### config.mk
export PLATFORM = asap7
export DESIGN_NAME = multicycle_ctrl
export DESIGN_NICKNAME = d
export VERILOG_FILES = /design/src/rtl/multicycle_ctrl.sv
export SDC_FILE = /design/constraint.sdc
export NUM_CORES = 1
export LEC_CHECK = 0
export CAP_MARGIN = 15
export CORE_AREA = 1 1 13.3 13.5
export CORNER = TC
export DETAILED_ROUTE_END_ITERATION = 7
export DIE_AREA = 0 0 14.3 14.5
export DONT_BUFFER_PORTS = 1
export PLACE_DENSITY = 0.48
export SLEW_MARGIN = 20
export SYNTH_ARGS = -nofsm -noshare
export SYNTH_HDL_FRONTEND = slang
export SYNTH_SLANG_ARGS = --single-unit
### constraint.sdc
# times in ps, capacitances in fF
create_clock -name clk -period 300 [get_ports clk]
set_clock_uncertainty 15 [all_clocks]
set_input_delay 60 -clock clk [delete_from_list [all_inputs] [get_ports clk]]
set_output_delay 60 -clock clk [all_outputs]
set_load 1 [all_outputs]
### src/rtl/multicycle_ctrl.sv
// multicycle_ctrl: Moore-style sequencer for a multicycle MIPS datapath.
// It drives one shared memory, the ALU and the register file through
// fetch/decode/execute/memory/writeback. It stalls on mem_ready, latches the
// opcode in DECODE, flags unsupported opcodes and counts retired instructions.
module multicycle_ctrl #(
   parameter int CNT_W = 32,
   parameter int OP_W  = 6
) (
   input  logic             clk,
   input  logic             rst,
   input  logic [OP_W-1:0]  opcode,
   input  logic             mem_ready,
   output logic             pcWrite,
   output logic             pcWriteCond,
   output logic             pcWriteCondNe,
   output logic             iorD,
   output logic             memRead,
   output logic             memWrite,
   output logic             irWrite,
   output logic [1:0]       memToReg,
   output logic [1:0]       regDst,
   output logic             regWrite,
   output logic             aluSrcA,
   output logic [1:0]       aluSrcB,
   output logic [1:0]       aluOp,
   output logic [1:0]       pcSrc,
   output logic             instr_done,
   output logic             illegal_op,
   output logic [CNT_W-1:0] retired,
   output logic [3:0]       state
);

   localparam logic [3:0] S_FETCH     = 4'd0;
   localparam logic [3:0] S_DECODE    = 4'd1;
   localparam logic [3:0] S_MEM_ADDR  = 4'd2;
   localparam logic [3:0] S_MEM_READ  = 4'd3;
   localparam logic [3:0] S_MEM_WB    = 4'd4;
   localparam logic [3:0] S_MEM_WRITE = 4'd5;
   localparam logic [3:0] S_R_EXEC    = 4'd6;
   localparam logic [3:0] S_R_WB      = 4'd7;
   localparam logic [3:0] S_BRANCH    = 4'd8;
   localparam logic [3:0] S_JUMP      = 4'd9;
   localparam logic [3:0] S_I_EXEC    = 4'd10;
   localparam logic [3:0] S_I_WB      = 4'd11;
   localparam logic [3:0] S_JAL       = 4'd12;

   localparam logic [OP_W-1:0] OP_R    = 6'b000000;
   localparam logic [OP_W-1:0] OP_ADDI = 6'b001000;
   localparam logic [OP_W-1:0] OP_ANDI = 6'b001100;
   localparam logic [OP_W-1:0] OP_LW   = 6'b100011;
   localparam logic [OP_W-1:0] OP_SW   = 6'b101011;
   localparam logic [OP_W-1:0] OP_BEQ  = 6'b000100;
   localparam logic [OP_W-1:0] OP_BNE  = 6'b000101;
   localparam logic [OP_W-1:0] OP_J    = 6'b000010;
   localparam logic [OP_W-1:0] OP_JAL  = 6'b000011;

   logic [3:0]       state_q;
   logic [3:0]       next_st;
   logic [OP_W-1:0]  op_q;
   logic [CNT_W-1:0] retired_q;

   // Debug/count outputs read as zero while reset is held, like every other output.
   assign state   = rst ? 4'd0 : state_q;
   assign retired = rst ? '0 : retired_q;

   // State, latched opcode and retire counter; reset abandons any in-flight instruction.
   always_ff @(posedge clk) begin
      if (rst) begin
         state_q   <= S_FETCH;
         op_q      <= '0;
         retired_q <= '0;
      end else begin
         state_q <= next_st;
         if (state_q == S_DECODE)
            op_q <= opcode;
         if (instr_done)
            retired_q <= retired_q + {{(CNT_W-1){1'b0}}, 1'b1};
      end
   end

   // Next-state selection; memory states hold until mem_ready, unused codes recover to FETCH.
   always_comb begin
      next_st = S_FETCH;
      case (state_q)
         S_FETCH:     next_st = mem_ready ? S_DECODE : S_FETCH;
         S_DECODE: begin
            case (opcode)
               OP_R:            next_st = S_R_EXEC;
               OP_ADDI, OP_ANDI: next_st = S_I_EXEC;
               OP_LW, OP_SW:    next_st = S_MEM_ADDR;
               OP_BEQ, OP_BNE:  next_st = S_BRANCH;
               OP_J:            next_st = S_JUMP;
               OP_JAL:          next_st = S_JAL;
               default:         next_st = S_FETCH;
            endcase
         end
         S_MEM_ADDR:  next_st = (op_q == OP_LW) ? S_MEM_READ : S_MEM_WRITE;
         S_MEM_READ:  next_st = mem_ready ? S_MEM_WB : S_MEM_READ;
         S_MEM_WRITE: next_st = mem_ready ? S_FETCH : S_MEM_WRITE;
         S_R_EXEC:    next_st = S_R_WB;
         S_I_EXEC:    next_st = S_I_WB;
         default:     next_st = S_FETCH;
      endcase
   end

   // Moore output decode from state (plus op_q / mem_ready); all zero under reset.
   always_comb begin
      pcWrite       = 1'b0;
      pcWriteCond   = 1'b0;
      pcWriteCondNe = 1'b0;
      iorD          = 1'b0;
      memRead       = 1'b0;
      memWrite      = 1'b0;
      irWrite       = 1'b0;
      memToReg      = 2'b00;
      regDst        = 2'b00;
      regWrite      = 1'b0;
      aluSrcA       = 1'b0;
      aluSrcB       = 2'b00;
      aluOp         = 2'b00;
      pcSrc         = 2'b00;
      instr_done    = 1'b0;
      illegal_op    = 1'b0;
      if (!rst) begin
         case (state_q)
            S_FETCH: begin
               memRead = 1'b1;
               aluSrcB = 2'b01;
               irWrite = mem_ready;
               pcWrite = mem_ready;
            end
            S_DECODE: begin
               aluSrcB = 2'b11;
               case (opcode)
                  OP_R, OP_ADDI, OP_ANDI, OP_LW, OP_SW,
                  OP_BEQ, OP_BNE, OP_J, OP_JAL: illegal_op = 1'b0;
                  default:                      illegal_op = 1'b1;
               endcase
            end
            S_MEM_ADDR: begin
               aluSrcA = 1'b1;
               aluSrcB = 2'b10;
            end
            S_MEM_READ: begin
               memRead = 1'b1;
               iorD    = 1'b1;
            end
            S_MEM_WB: begin
               regWrite   = 1'b1;
               memToReg   = 2'b01;
               instr_done = 1'b1;
            end
            S_MEM_WRITE: begin
               memWrite   = 1'b1;
               iorD       = 1'b1;
               instr_done = mem_ready;
            end
            S_R_EXEC: begin
               aluSrcA = 1'b1;
               aluOp   = 2'b10;
            end
            S_R_WB: begin
               regWrite   = 1'b1;
               regDst     = 2'b01;
               instr_done = 1'b1;
            end
            S_BRANCH: begin
               aluSrcA       = 1'b1;
               aluOp         = 2'b01;
               pcSrc         = 2'b01;
               pcWriteCond   = (op_q == OP_BEQ);
               pcWriteCondNe = (op_q == OP_BNE);
               instr_done    = 1'b1;
            end
            S_JUMP: begin
               pcWrite    = 1'b1;
               pcSrc      = 2'b10;
               instr_done = 1'b1;
            end
            S_I_EXEC: begin
               aluSrcA = 1'b1;
               aluSrcB = 2'b10;
               aluOp   = (op_q == OP_ANDI) ? 2'b11 : 2'b00;
            end
            S_I_WB: begin
               regWrite   = 1'b1;
               instr_done = 1'b1;
            end
            S_JAL: begin
               pcWrite    = 1'b1;
               pcSrc      = 2'b10;
               regWrite   = 1'b1;
               regDst     = 2'b10;
               memToReg   = 2'b10;
               instr_done = 1'b1;
            end
            default: pcWrite = 1'b0;
         endcase
      end
   end

endmodule

; Word level (Yosys, flattened, before mapping)
; Index checks and enable logic that the tools add are counted.
[word_totals]
register_bits = 42
word_cells = 83
[classes]
add_sub_neg = 1
eq_ne = 24
mux = 42
n_reduce_logical = 13
[op_table]
columns = cell, n
row1 = $add 32x1->32 const B, 1
row2 = $mux 32, 1
row3 = $pmux 4 s7, 1
row4 = $eq 6x3->1 const B, 4
row5 = $pmux 4 s6, 1
row6 = $mux 1, 22
row7 = $eq 4x4->1 const B, 5
row8 = $eq 6x4->1 const B, 3
row9 = $eq 6x6->1 const B, 3
row10 = $eq 4x3->1 const B, 4
row11 = $reduce_or 2->1, 7
row12 = $eq 6x2->1 const B, 2
row13 = $mux 2, 6
row14 = $pmux 2 s2, 3
row15 = $pmux 2 s3, 2
row16 = $mux 3, 3
row17 = $reduce_or 9->1, 1
row18 = $eq 4x2->1 const B, 2
row19 = $reduce_or 4->1, 2
row20 = $logic_not 6->1, 1
row21 = $reduce_or 6->1, 1
row22 = $eq 4x1->1 const B, 1
row23 = $logic_not 4->1, 1
row24 = $mux 4, 1
row25 = $pmux 1 s2, 2

; Logic depth before layout (Yosys ltp)
; Gate-level depths: netlist (run 1).
[logic_depth]
ltp_word = 5
ltp_mapped = 7

; Least setup slack after synthesis (run 1)
; OpenSTA, ideal clock, no wires.
[synth_timing]
path_kind = reg-to-reg
start = register retired_q[5]
end = register retired_q[31]
setup_ps = 20.6
t_arrival_ps = 284.6
t_required_ps = 264.4
slack_ps = -20.2
stages_incl_launch_ff = 7
path_buffers = 1
period_less_slack_ps = 320.2
cell_sequence = DFFHQNx1 OR4x2 OR4x1 OR3x2 BUFx6f OR4x1 NAND2x1
[synth_via]
elab_chain_cells = 1
[synth_rtl]
columns = element, line
row1 = "start, declared", 60  ; logic [CNT_W-1:0] retired_q;
row2 = "start signal, assigned", 77  ; retired_q <= retired_q + {{(CNT_W-1){1'b0}}, 1'b1};
row3 = $add 32x1->32, 77
; No other way between the ends.
; A chain may end at the register's enable or synchronous reset.

; Worst setup path after layout (run 1)
[layout_timing]
start = register state_q[1]
end = output port pcWrite
[layout_via]
elab_chain_cells = 4
elab_cells_between_ends = 6
[layout_rtl]
columns = element, line
row1 = "start, declared", 57  ; logic [3:0] state_q;
row2 = "start signal, assigned", 73  ; state_q <= next_st;
row3 = $eq 4x4->1, 125  ; case (state_q)
row4 = $reduce_or 2->1 (no line), n/a
row5 = $pmux 1 s2 *, 125
row6 = $mux 1 *, 124  ; if (!rst) begin
row7 = "end, declared", 13  ; output logic pcWrite,
; Mark *: on every way between the ends. The rest lies on a longest branch, timed or not.

==> results of run 1 <==
-- final timing paths --
| path | end | cells after the start | startpoint | slack, ps |
|---|---|---|---|---|
| hold / removal | retired_q[25]$_SDFFE_PP0P_ | 1 | rst | -1 |
| setup reg to reg | retired_q[31]$_SDFFE_PP0P_ | 7 | state_q[3]$_SDFF_PP0_ | -0.7 |
| setup / recovery | pcWrite | 4 | state_q[1]$_SDFF_PP0_ | -23 |
| hold reg to reg | retired_q[31]$_SDFFE_PP0P_ | 3 | retired_q[31]$_SDFFE_PP0P_ | 58 |
-- cells in the final DEF, fill, tap and decap left out, drive strengths merged --
cell type / instances
BUF: 110
NOR2: 43
DFFHQN: 42
INV: 31
OR4: 30
NAND2: 23
OR3: 22
AND3: 18
OAI21: 16
AND2: 15
AO21: 13
OA21: 12
OA211: 9
AND4: 9
OR2: 8
XOR2: 7
OR5: 7
XNOR2: 4
AND5: 4
NOR3: 3
AOI211: 3
AOI21: 3
AOI22: 1
AO22: 1
AO211: 1
AO32: 1
NAND3: 1
-- logic make-up after synthesis --
| family | after synthesis | share of synthesized area |
|---|---|---|
| flops | 42 | 0.2978 |
| simple gates | 182 | 0.4179 |
| compound gates | 60 | 0.1652 |
| xor+xnor | 11 | 0.04289 |
| buf+inv | 54 | 0.07621 |
-- worst max-delay path, cell delays in order (launching register included) --
cell and delay, ps:
DFFHQNx1 71, AND2x2 35, AND3x1 33, AND3x1 30
OR2x2 22
-- layer usage --
layer / global-route usage / vias to the layer above
M1: - / 1399
M2: 0.1291 / 1852
M3: 0.1239 / 172
M4: 0.02056 / 39
M5: 0.01377 / 0
M6: 0 / 0
M7: 0 / -
-- repair_timing --
| action | in CTS | in global routing |
|---|---|---|
| setup buffers | 19 | 14 |
| cloned | 0 | 3 |
| endpoints found under the setup margin | 19 | 36 |
| resized for setup | 19 | 10 |
| hold buffers | 4 | 5 |
| endpoints found under the hold margin | 9 | 6 |
| pin swaps | 19 | 17 |
-- synth_stat cells, types with 6 or more instances --
library cell | number | area, sq um
DFFHQNx1 | 42 | 12.25
OA21x2 | 12 | 1.225
AO21x1 | 13 | 1.137
OR4x1 | 26 | 2.654
AND3x1 | 18 | 1.575
OAI21x1 | 16 | 1.866
AND4x1 | 9 | 0.9185
XOR2x2 | 7 | 1.123
OA211x2 | 9 | 1.050
NAND2x1 | 23 | 2.012
INVx1 | 31 | 1.356
NOR2x1 | 43 | 3.762
OR2x2 | 8 | 0.6998
BUFx2 | 21 | 1.531
AND2x2 | 15 | 1.312
OR5x1 | 6 | 0.6998
OR3x1 | 20 | 1.750
-- layout make-up --
class	instances	area, sq um	share of cell area
multi-input cells	254	26.39	0.4944
flip-flops and latches	42	12.25	0.2294
repair buffers	103	9.725	0.1822
well taps	92	2.683	0.05026
inverters	31	1.414	0.02650
clock buffers	7	0.9185	0.01721
-- report_power, final --
group	internal, W	switching, W	total (W)
registers	0.000168	0.00000244	0.000170
logic	0.0000208	0.0000170	0.0000378
clock network	0.0000581	0.0000544	0.000113
total	0.000247	0.0000738	0.000320
-- sequential cells by signal, indices dropped and copies added, names as in the netlist --
signal and cells:
op_q 6, retired_q 32, state_q 4
-- per-stage QoR --
step / utilization / instance area, sq um / instances / total power, W / hold WS (ps)
floorplan: - / 41.14 / 349 / 0.0002062 / 54.25
detailed placement: 0.3125 / 47.57 / 480 / 0.0002063 / 50.03
finish: 0.3506 / 53.38 / 529 / 0.0003204 / -1.277
CTS: 0.3368 / 51.28 / 510 / 0.0003197 / -15.36
global placement: 0.3125 / 47.57 / 480 / 0.0002063 / 51.56
global route: 0.3506 / 53.38 / 529 / 0.0003281 / -8.535
==> results.py, run 1 <==
metrics = {
    "run": {
        "max_cap_viol_count": 0,
    },
    "route": {
        "ant_nets": 0,
        "dr_total_vias": 3462,
        "highest_layer": "M5",
        "routedWlPerCell_microns": 2.009,
        "drtIter0Drc": 80,
        "wl_m3_microns": 517,
        "drc": 0,
        "dr_wl_m4_microns": 81,
        "firstDrtPassIters": 3,
        "drt-m2-wl_microns": 430,
        "detail_route.wirelength_microns": 1063,
        "vias_per_cell": 6.544,
    },
    "yosys": {
        "syn_avg_cell_area_sq_um": 0.1179,
        "syn_nets": 358,
        "ys_warn_count": 1,
        "synth_ff_type": "DFFHQNx1",
        "synth-async-reset-ratio": 0,
        "ys_types": 32,
        "ys_seq_area_frac": 0.2978,
        "ys_seq_elements": 42,
        "syn_inst": 349,
        "syn-cell-area_sq_um": 41.13,
    },
    "global_routing": {
        "grt_overflow": 0,
        "grt_max_degree": 56,
        "grt_pass1_vias": 3118,
        "grt_pass1_wl_microns": 1576,
        "grt_usage": 0.05948,
    },
    "finish": {
        "syn2layout_area_growth_pct": 29.78,
        "fill_cells": 768,
        "diodes": 0,
        "drive_above_1_share": 0.4096,
        "nNetsFinal": 446,
    },
    "critical_path": {
        "cp_max_fo": 4,
        "crit_arrival_ps": 248,
        "cp-start-kind": "flop",
        "cp-end-kind": "output pin",
        "cp.required_ps": 225,
        "worstSetupPathType": "flop to output pin",
    },
    "status": {
        "status": "finished, violations left",
        "violations": "negative hold slack, negative setup slack",
    },
    "placement": {
        "numPortBuffers": 0,
        "place_ws_ps": 2.281,
        "dp_hpwl_microns": 772.8,
        "gp_congestion": 0.5598,
    },
    "timing": {
        "slew_headroom": 0.6423,
        "clock.fmax_ghz": 3.098,
        "setup_ws_ps": -22.82,
        "tightest_slew_ps": 114.5,
        "fin_crit_sh": 1.076,
        "timing.hold.ws_ps": -1.277,
        "setup_viol": 19,
        "setup_tns_ps": -233.7,
        "hold_viol_final": 1,
        "drv_slew": 0,
        "layout_min_cycle_time_ps": 322.8,
        "rsz0062_at_grt": "true",
    },
    "clock_network": {
        "clk_latency_ps": 56,
        "htree_num_levels": 2,
        "cts_buffers": 5,
        "cts_tree": "done",
        "clk_path_buf_depth": 2,
        "clk_pin_slew_ps": 25,
        "clock_sinks": 42,
        "clockRootBuffer": "BUFx4",
    },
    "hold_path": {
        "worstHoldPathType": "input pin to flop",
    },
    "pwr": {
        "leakage_nw": 58.52,
        "peakVddDrop_mv": 2.147,
        "p_per_area_nw_per_um2": 6002,
    },
    "floorplan": {
        "die-area_sq_um": 207.4,
        "io_pins": 66,
        "start_util": 0.2702,
        "rows": 46,
        "core_area_sq_um": 152.2,
        "die_x_microns": 14.30,
        "die_h_microns": 14.50,
    },
}
Note: power is estimated with default switching activity, not from simulation.
==> inputs of run 2 (changes only) <==
CORE_AREA = 1.5 1.5 12.5 12.7   (was 1 1 13.3 13.5)
DIE_AREA = 0 0 14 14.2   (was 0 0 14.3 14.5)
GPL_ROUTABILITY_DRIVEN = 0   (was not set)
PLACE_DENSITY = 0.55   (was 0.48)
==> results.py, run 2 (synthesis results as in run 1) <==
metrics = {
    "floorplan": {
        "die_x_microns": 14,
        "rows": 41,
        "core_area_sq_um": 121.3,
        "io_pins": 66,
        "die_h_microns": 14.20,
        "die-area_sq_um": 198.8,
        "start_util": 0.3389,
    },
    "critical_path": {
        "path_buf_inv": 2,
        "cpPeakStageDelay_ps": 68,
        "reg2regPathDepth": 7,
        "worstSetupPathType": "flop to output pin",
        "crit_arrival_ps": 252,
        "r2r-start": "state_q[0]$_SDFF_PP0_",
        "cp-end-kind": "output pin",
        "worstPathCellList": "BUFx6f > BUFx6f > XOR2x2 > AND3x1 > OR2x2",
        "r2r_setup_slack_ps": 0.5,
        "crit_slowest_cell": "DFFHQNx1",
        "cp_max_fo": 4,
        "r2r-end": "retired_q[5]$_SDFFE_PP0P_",
        "cp.required_ps": 225,
        "critical_path.top_delay_family": "flip-flops",
        "worst_path_most_repeated_cell": "BUFx6f",
        "cp-start-kind": "flop",
    },
    "pwr": {
        "power.switching_w": 0.00007527,
        "p_sw_frac": 0.2369,
        "p_int_w": 0.0002424,
        "p_comb_frac": 0.122,
        "seqPwrFrac": 0.536,
        "clockPowerShare": 0.342,
        "peakVddDrop_mv": 2.902,
        "leakage_nw": 58.40,
        "p_per_area_nw_per_um2": 5925,
    },
    "route": {
        "highest_layer": "M5",
        "routedWlPerCell_microns": 2.046,
        "ant_nets": 0,
        "drt-m2-wl_microns": 400,
        "drc": 0,
        "detail_route.wirelength_microns": 1058,
        "dr_total_vias": 3428,
        "wl_m3_microns": 528,
        "vias_per_cell": 6.631,
        "drtIter0Drc": 84,
        "firstDrtPassIters": 3,
        "dr_wl_m4_microns": 95,
    },
    "finish": {
        "final_common_cell": "BUFx3",
        "largest_register_ffs": 32,
        "reg_top3": "retired_q: 32 flops, op_q: 6 flops, state_q: 4 flops",
        "drive_above_1_share": 0.4276,
        "multi_input_area_sq_um": 27.18,
        "layout_common_cells": "BUFx3, DFFHQNx1, NOR2x1",
        "stdcell_area_sq_um": 53.63,
        "nNetsFinal": 443,
        "diodes": 0,
        "fill_cells": 629,
        "syn2layout_area_growth_pct": 30.38,
        "top_register": "retired_q",
        "seq_area_sq_um": 12.25,
    },
    "timing": {
        "tightest_slew_ps": 90.61,
        "drv_slew": 0,
        "clock.fmax_ghz": 3.057,
        "hold_viol_final": 0,
        "setup_ws_ps": -27.12,
        "layout_min_cycle_time_ps": 327.1,
        "timing.hold.ws_ps": 10.90,
        "setup_viol": 20,
        "slew_headroom": 0.7169,
        "rsz0062_at_grt": "true",
        "fin_crit_sh": 1.090,
    },
    "status": {
        "status": "finished, violations left",
        "violations": "negative setup slack",
    },
    "clock_network": {
        "clk_pin_slew_ps": 24,
        "clock_sinks": 42,
        "clk_latency_ps": 57,
        "clk_path_buf_depth": 2,
        "cts_tree": "done",
        "htree_num_levels": 2,
        "clockRootBuffer": "BUFx4",
        "cts_buffers": 5,
    },
    "hold_path": {
        "worstHoldStart": "opcode[5]",
        "worstHoldPathType": "input pin to flop",
        "hold_depth": 3,
        "hold_end": "state_q[3]$_SDFF_PP0_",
    },
    "placement": {
        "placed_cell_area_sq_um": 47.28,
        "numPortBuffers": 0,
        "dp_hpwl_microns": 745.7,
    },
    "global_routing": {
        "grt_overflow": 0,
        "grt_usage": 0.06288,
        "grt_pass1_wl_microns": 1624,
        "grt_max_degree": 52,
        "grt_pass1_vias": 3229,
    },
    "run": {
        "max_cap_viol_count": 0,
    },
}
==> run 2: changes by cell type in the layout (fill, tap and decap cells not counted), moves of 3 or more <==
cell,change
AND5x1,-3
BUFx3,-5
BUFx2,+3
AND5x2,+3
==> run 2: stage by stage <==
stage                     utilization  setup WS (ps)  std cells  total power (W)  setup TNS (ps)
after floorplan                     -         -15.61        349        0.0002062          -33.45
after global placement         0.3896         0.4926        470        0.0002069               0
after detailed placement       0.3896         -2.330        470        0.0002069          -8.809
after CTS                      0.4245         -26.55        506        0.0003187          -314.5
after global routing           0.4419         -38.59        517        0.0003266          -657.9
final                          0.4419         -27.12        517        0.0003177          -320.7
==> run 2: final cells by class <==
class / count / area share
Timing Repair Buffer: 100 / 0.1765
Clock buffer: 8 / 0.01686
Sequential cell: 42 / 0.2284
Multi-Input combinational cell: 254 / 0.5068
Tap cell: 82 / 0.04459
Inverter: 31 / 0.02692
==> run 2: how the worst max path moves through the flow <==
| stage | startpoint | endpoint | slack (ps) | cells after the start |
|---|---|---|---|---|
| finish | state_q[0]$_SDFF_PP0_ | pcWrite | -27 | 5 |
| global placement | retired_q[5]$_SDFFE_PP0P_ | retired_q[27]$_SDFFE_PP0P_ | 0.5 | 5 |
| global route | state_q[0]$_SDFF_PP0_ | pcWrite | -39 | 5 |
| CTS | state_q[0]$_SDFF_PP0_ | instr_done | -27 | 6 |
| detailed placement | retired_q[7]$_SDFFE_PP0P_ | retired_q[27]$_SDFFE_PP0P_ | -2 | 5 |
| floorplan | retired_q[0]$_SDFFE_PP0P_ | retired_q[31]$_SDFFE_PP0P_ | -16 | 6 |
==> run 2: repair_timing <==
action / 4_1_cts / 5_1_grt
pin swaps: 16 / 19
setup endpoints to repair: 24 / 35
gates resized for setup: 25 / 17
hold buffers: 7 / 1
setup buffers: 19 / 8
hold endpoints to repair: 10 / 1
cloned: 2 / 2
==> run 2: worst reg2reg max path, stage delays in order (launching register included) <==
cell      delay [ps]
DFFHQNx1          68
BUFx3             31
BUFx6f            18
BUFx3             17
AO211x2           34
OR4x2             51
XOR2x2            37
AND2x2            19
==> run 2: power groups by stage <==
stage               Combinational, W  Clock, W  Sequential, W
floorplan                  0.0000293         0       0.000177
global placement           0.0000295         0       0.000177
detailed placement         0.0000295         0       0.000177
CTS                        0.0000378  0.000111       0.000170
global route               0.0000408  0.000115       0.000170
finish                     0.0000388  0.000109       0.000170
==> run 2: layer usage <==
layer,track usage,up-vias
M6,0,0
M1,-,1394
M5,0.01366,0
M2,0.1318,1844
M4,0.02802,38
M7,0,-
M3,0.1315,152
==> inputs of run 3 (changes only) <==
CTS_BUF_LIST = BUFx8_ASAP7_75t_R   (was not set)
PLACE_DENSITY = not set   (was 0.55)
==> results.py, run 3 (synthesis results as in run 1) <==
metrics = {
    "placement": {
        "dp_hpwl_microns": 743.2,
        "placed_cell_area_sq_um": 47.31,
        "numPortBuffers": 0,
    },
    "floorplan": {
        "core_area_sq_um": 121.3,
        "start_util": 0.3389,
        "die_x_microns": 14,
        "die_h_microns": 14.20,
        "die-area_sq_um": 198.8,
        "io_pins": 66,
        "rows": 41,
    },
    "critical_path": {
        "r2r-start": "state_q[3]$_SDFF_PP0_",
        "worstSetupPathType": "flop to output pin",
        "worstPathCellList": "BUFx6f > BUFx6f > XOR2x2 > AND3x1 > OR2x2",
        "cp_max_fo": 4,
        "worst_path_most_repeated_cell": "BUFx6f",
        "worstSetupStartpoint": "state_q[0]$_SDFF_PP0_",
        "critical_path.top_delay_family": "flip-flops",
        "crit_arrival_ps": 243,
        "cp.required_ps": 225,
        "crit_slowest_cell": "DFFHQNx1",
        "cpPeakStageDelay_ps": 67,
        "cp-start-kind": "flop",
        "path_buf_inv": 2,
        "cp-end-kind": "output pin",
    },
    "global_routing": {
        "grt_usage": 0.06076,
        "grt_pass1_vias": 3162,
        "grt_pass1_wl_microns": 1566,
        "grt_max_degree": 56,
        "grt_overflow": 0,
    },
    "route": {
        "drtIter0Drc": 36,
        "firstDrtPassIters": 3,
        "ant_nets": 0,
        "vias_per_cell": 6.782,
        "dr_total_vias": 3452,
        "routedWlPerCell_microns": 1.990,
        "drc": 0,
        "detail_route.wirelength_microns": 1013,
    },
    "clock_network": {
        "htree_num_levels": 2,
        "cts_buffers": 5,
        "clk_latency_ps": 50,
        "clk_pin_slew_ps": 17,
        "cts_tree": "done",
        "clockRootBuffer": "BUFx8",
        "clk_path_buf_depth": 2,
        "clock_sinks": 42,
    },
    "timing": {
        "layout_min_cycle_time_ps": 318.2,
        "setup_ws_ps": -18.21,
        "fin_crit_sh": 1.061,
        "drv_slew": 0,
        "clock.fmax_ghz": 3.143,
        "hold_viol_final": 0,
        "timing.hold.ws_ps": 5.090,
        "setup_viol": 18,
        "slew_headroom": 0.7570,
        "tightest_slew_ps": 77.77,
        "rsz0062_at_grt": "true",
    },
    "finish": {
        "layout_common_cells": "BUFx3, DFFHQNx1, NOR2x1",
        "multi_input_area_sq_um": 26.40,
        "syn2layout_area_growth_pct": 27.47,
        "nNetsFinal": 435,
        "seq_area_sq_um": 12.25,
        "drive_above_1_share": 0.4052,
        "fill_cells": 635,
        "largest_register_ffs": 32,
        "top_register": "retired_q",
        "stdcell_area_sq_um": 52.43,
        "reg_top3": "retired_q: 32 flops, op_q: 6 flops, state_q: 4 flops",
        "diodes": 0,
        "final_common_cell": "BUFx3",
    },
    "status": {
        "status": "finished, violations left",
        "violations": "negative setup slack",
    },
    "pwr": {
        "p_per_area_nw_per_um2": 6366,
        "leakage_nw": 57.17,
        "peakVddDrop_mv": 3.835,
    },
    "run": {
        "max_cap_viol_count": 0,
    },
    "hold_path": {
        "worstHoldPathType": "input pin to flop",
        "worstHoldStart": "opcode[0]",
    },
}
[run 3: cell types whose count changed in the layout (fill, tap and decap cells not counted), sizes merged]
cell	change
BUF	-11
INV	+3
[run 3: final cells by class]
| class | count | share of cell area |
|---|---|---|
| timing repair buffer | 92 | 0.1677 |
| tap | 82 | 0.04561 |
| sequential | 42 | 0.2336 |
| inverter | 31 | 0.02809 |
| multi-input combinational | 254 | 0.5036 |
| clock inverter | 3 | 0.004727 |
| clock buffer | 5 | 0.01669 |
[run 3: per-stage QoR]
step	TNS, ps	utilization	cells	setup WS (ps)	total power (W)
after floorplan	-33.45	-	349	-15.61	0.0002062
after CTS	-123.5	0.4215	500	-18.21	0.0003330
final	-132.0	0.4321	509	-18.21	0.0003338
after global placement	0	0.3899	471	3.332	0.0002060
after detailed placement	0	0.3899	471	1.076	0.0002061
after global routing	-291.9	0.4321	509	-25.19	0.0003414
[run 3: repair_timing]
item                       4_1_cts  5_1_grt
cloned                           0        1
hold buffers                     1        0
setup endpoints to repair       20       29
setup buffers                   20        8
resized for setup               24       10
pin swaps                       24       22
hold endpoints to repair         1        0
[run 3: worst register-to-register path, stage by stage, from the launching register on]
cell,delay [ps]
DFFHQNx1,61
BUFx3,29
BUFx6f,21
BUFx6f,18
AO22x2,37
OR4x2,54
XOR2x2,36
AND2x2,19
[run 3: per-layer routing]
layer  GRT usage  wire length (microns)  share of wire
M4       0.02424                     83          0.082
M6             0                      0              0
M7             0                      0              0
M2        0.1259                    387           0.38
M3        0.1283                    510           0.50
M5       0.01615                     32          0.032
[run 3: power by group]
group | internal (W) | switching (W) | total (W)
registers | 0.000169 | 0.00000252 | 0.000171
clock network | 0.0000617 | 0.0000646 | 0.000126
logic | 0.0000197 | 0.0000165 | 0.0000362
total | 0.000250 | 0.0000837 | 0.000334
[run 3: path summary, 6_finish.rpt]
check	end	slack, ps	cells after the start
max	pcWrite	-18	5
min	op_q[0]$_SDFFE_PP0P_	5	2
max reg2reg	retired_q[5]$_SDFFE_PP0P_	-0.7	7
min reg2reg	retired_q[31]$_SDFFE_PP0P_	59	3
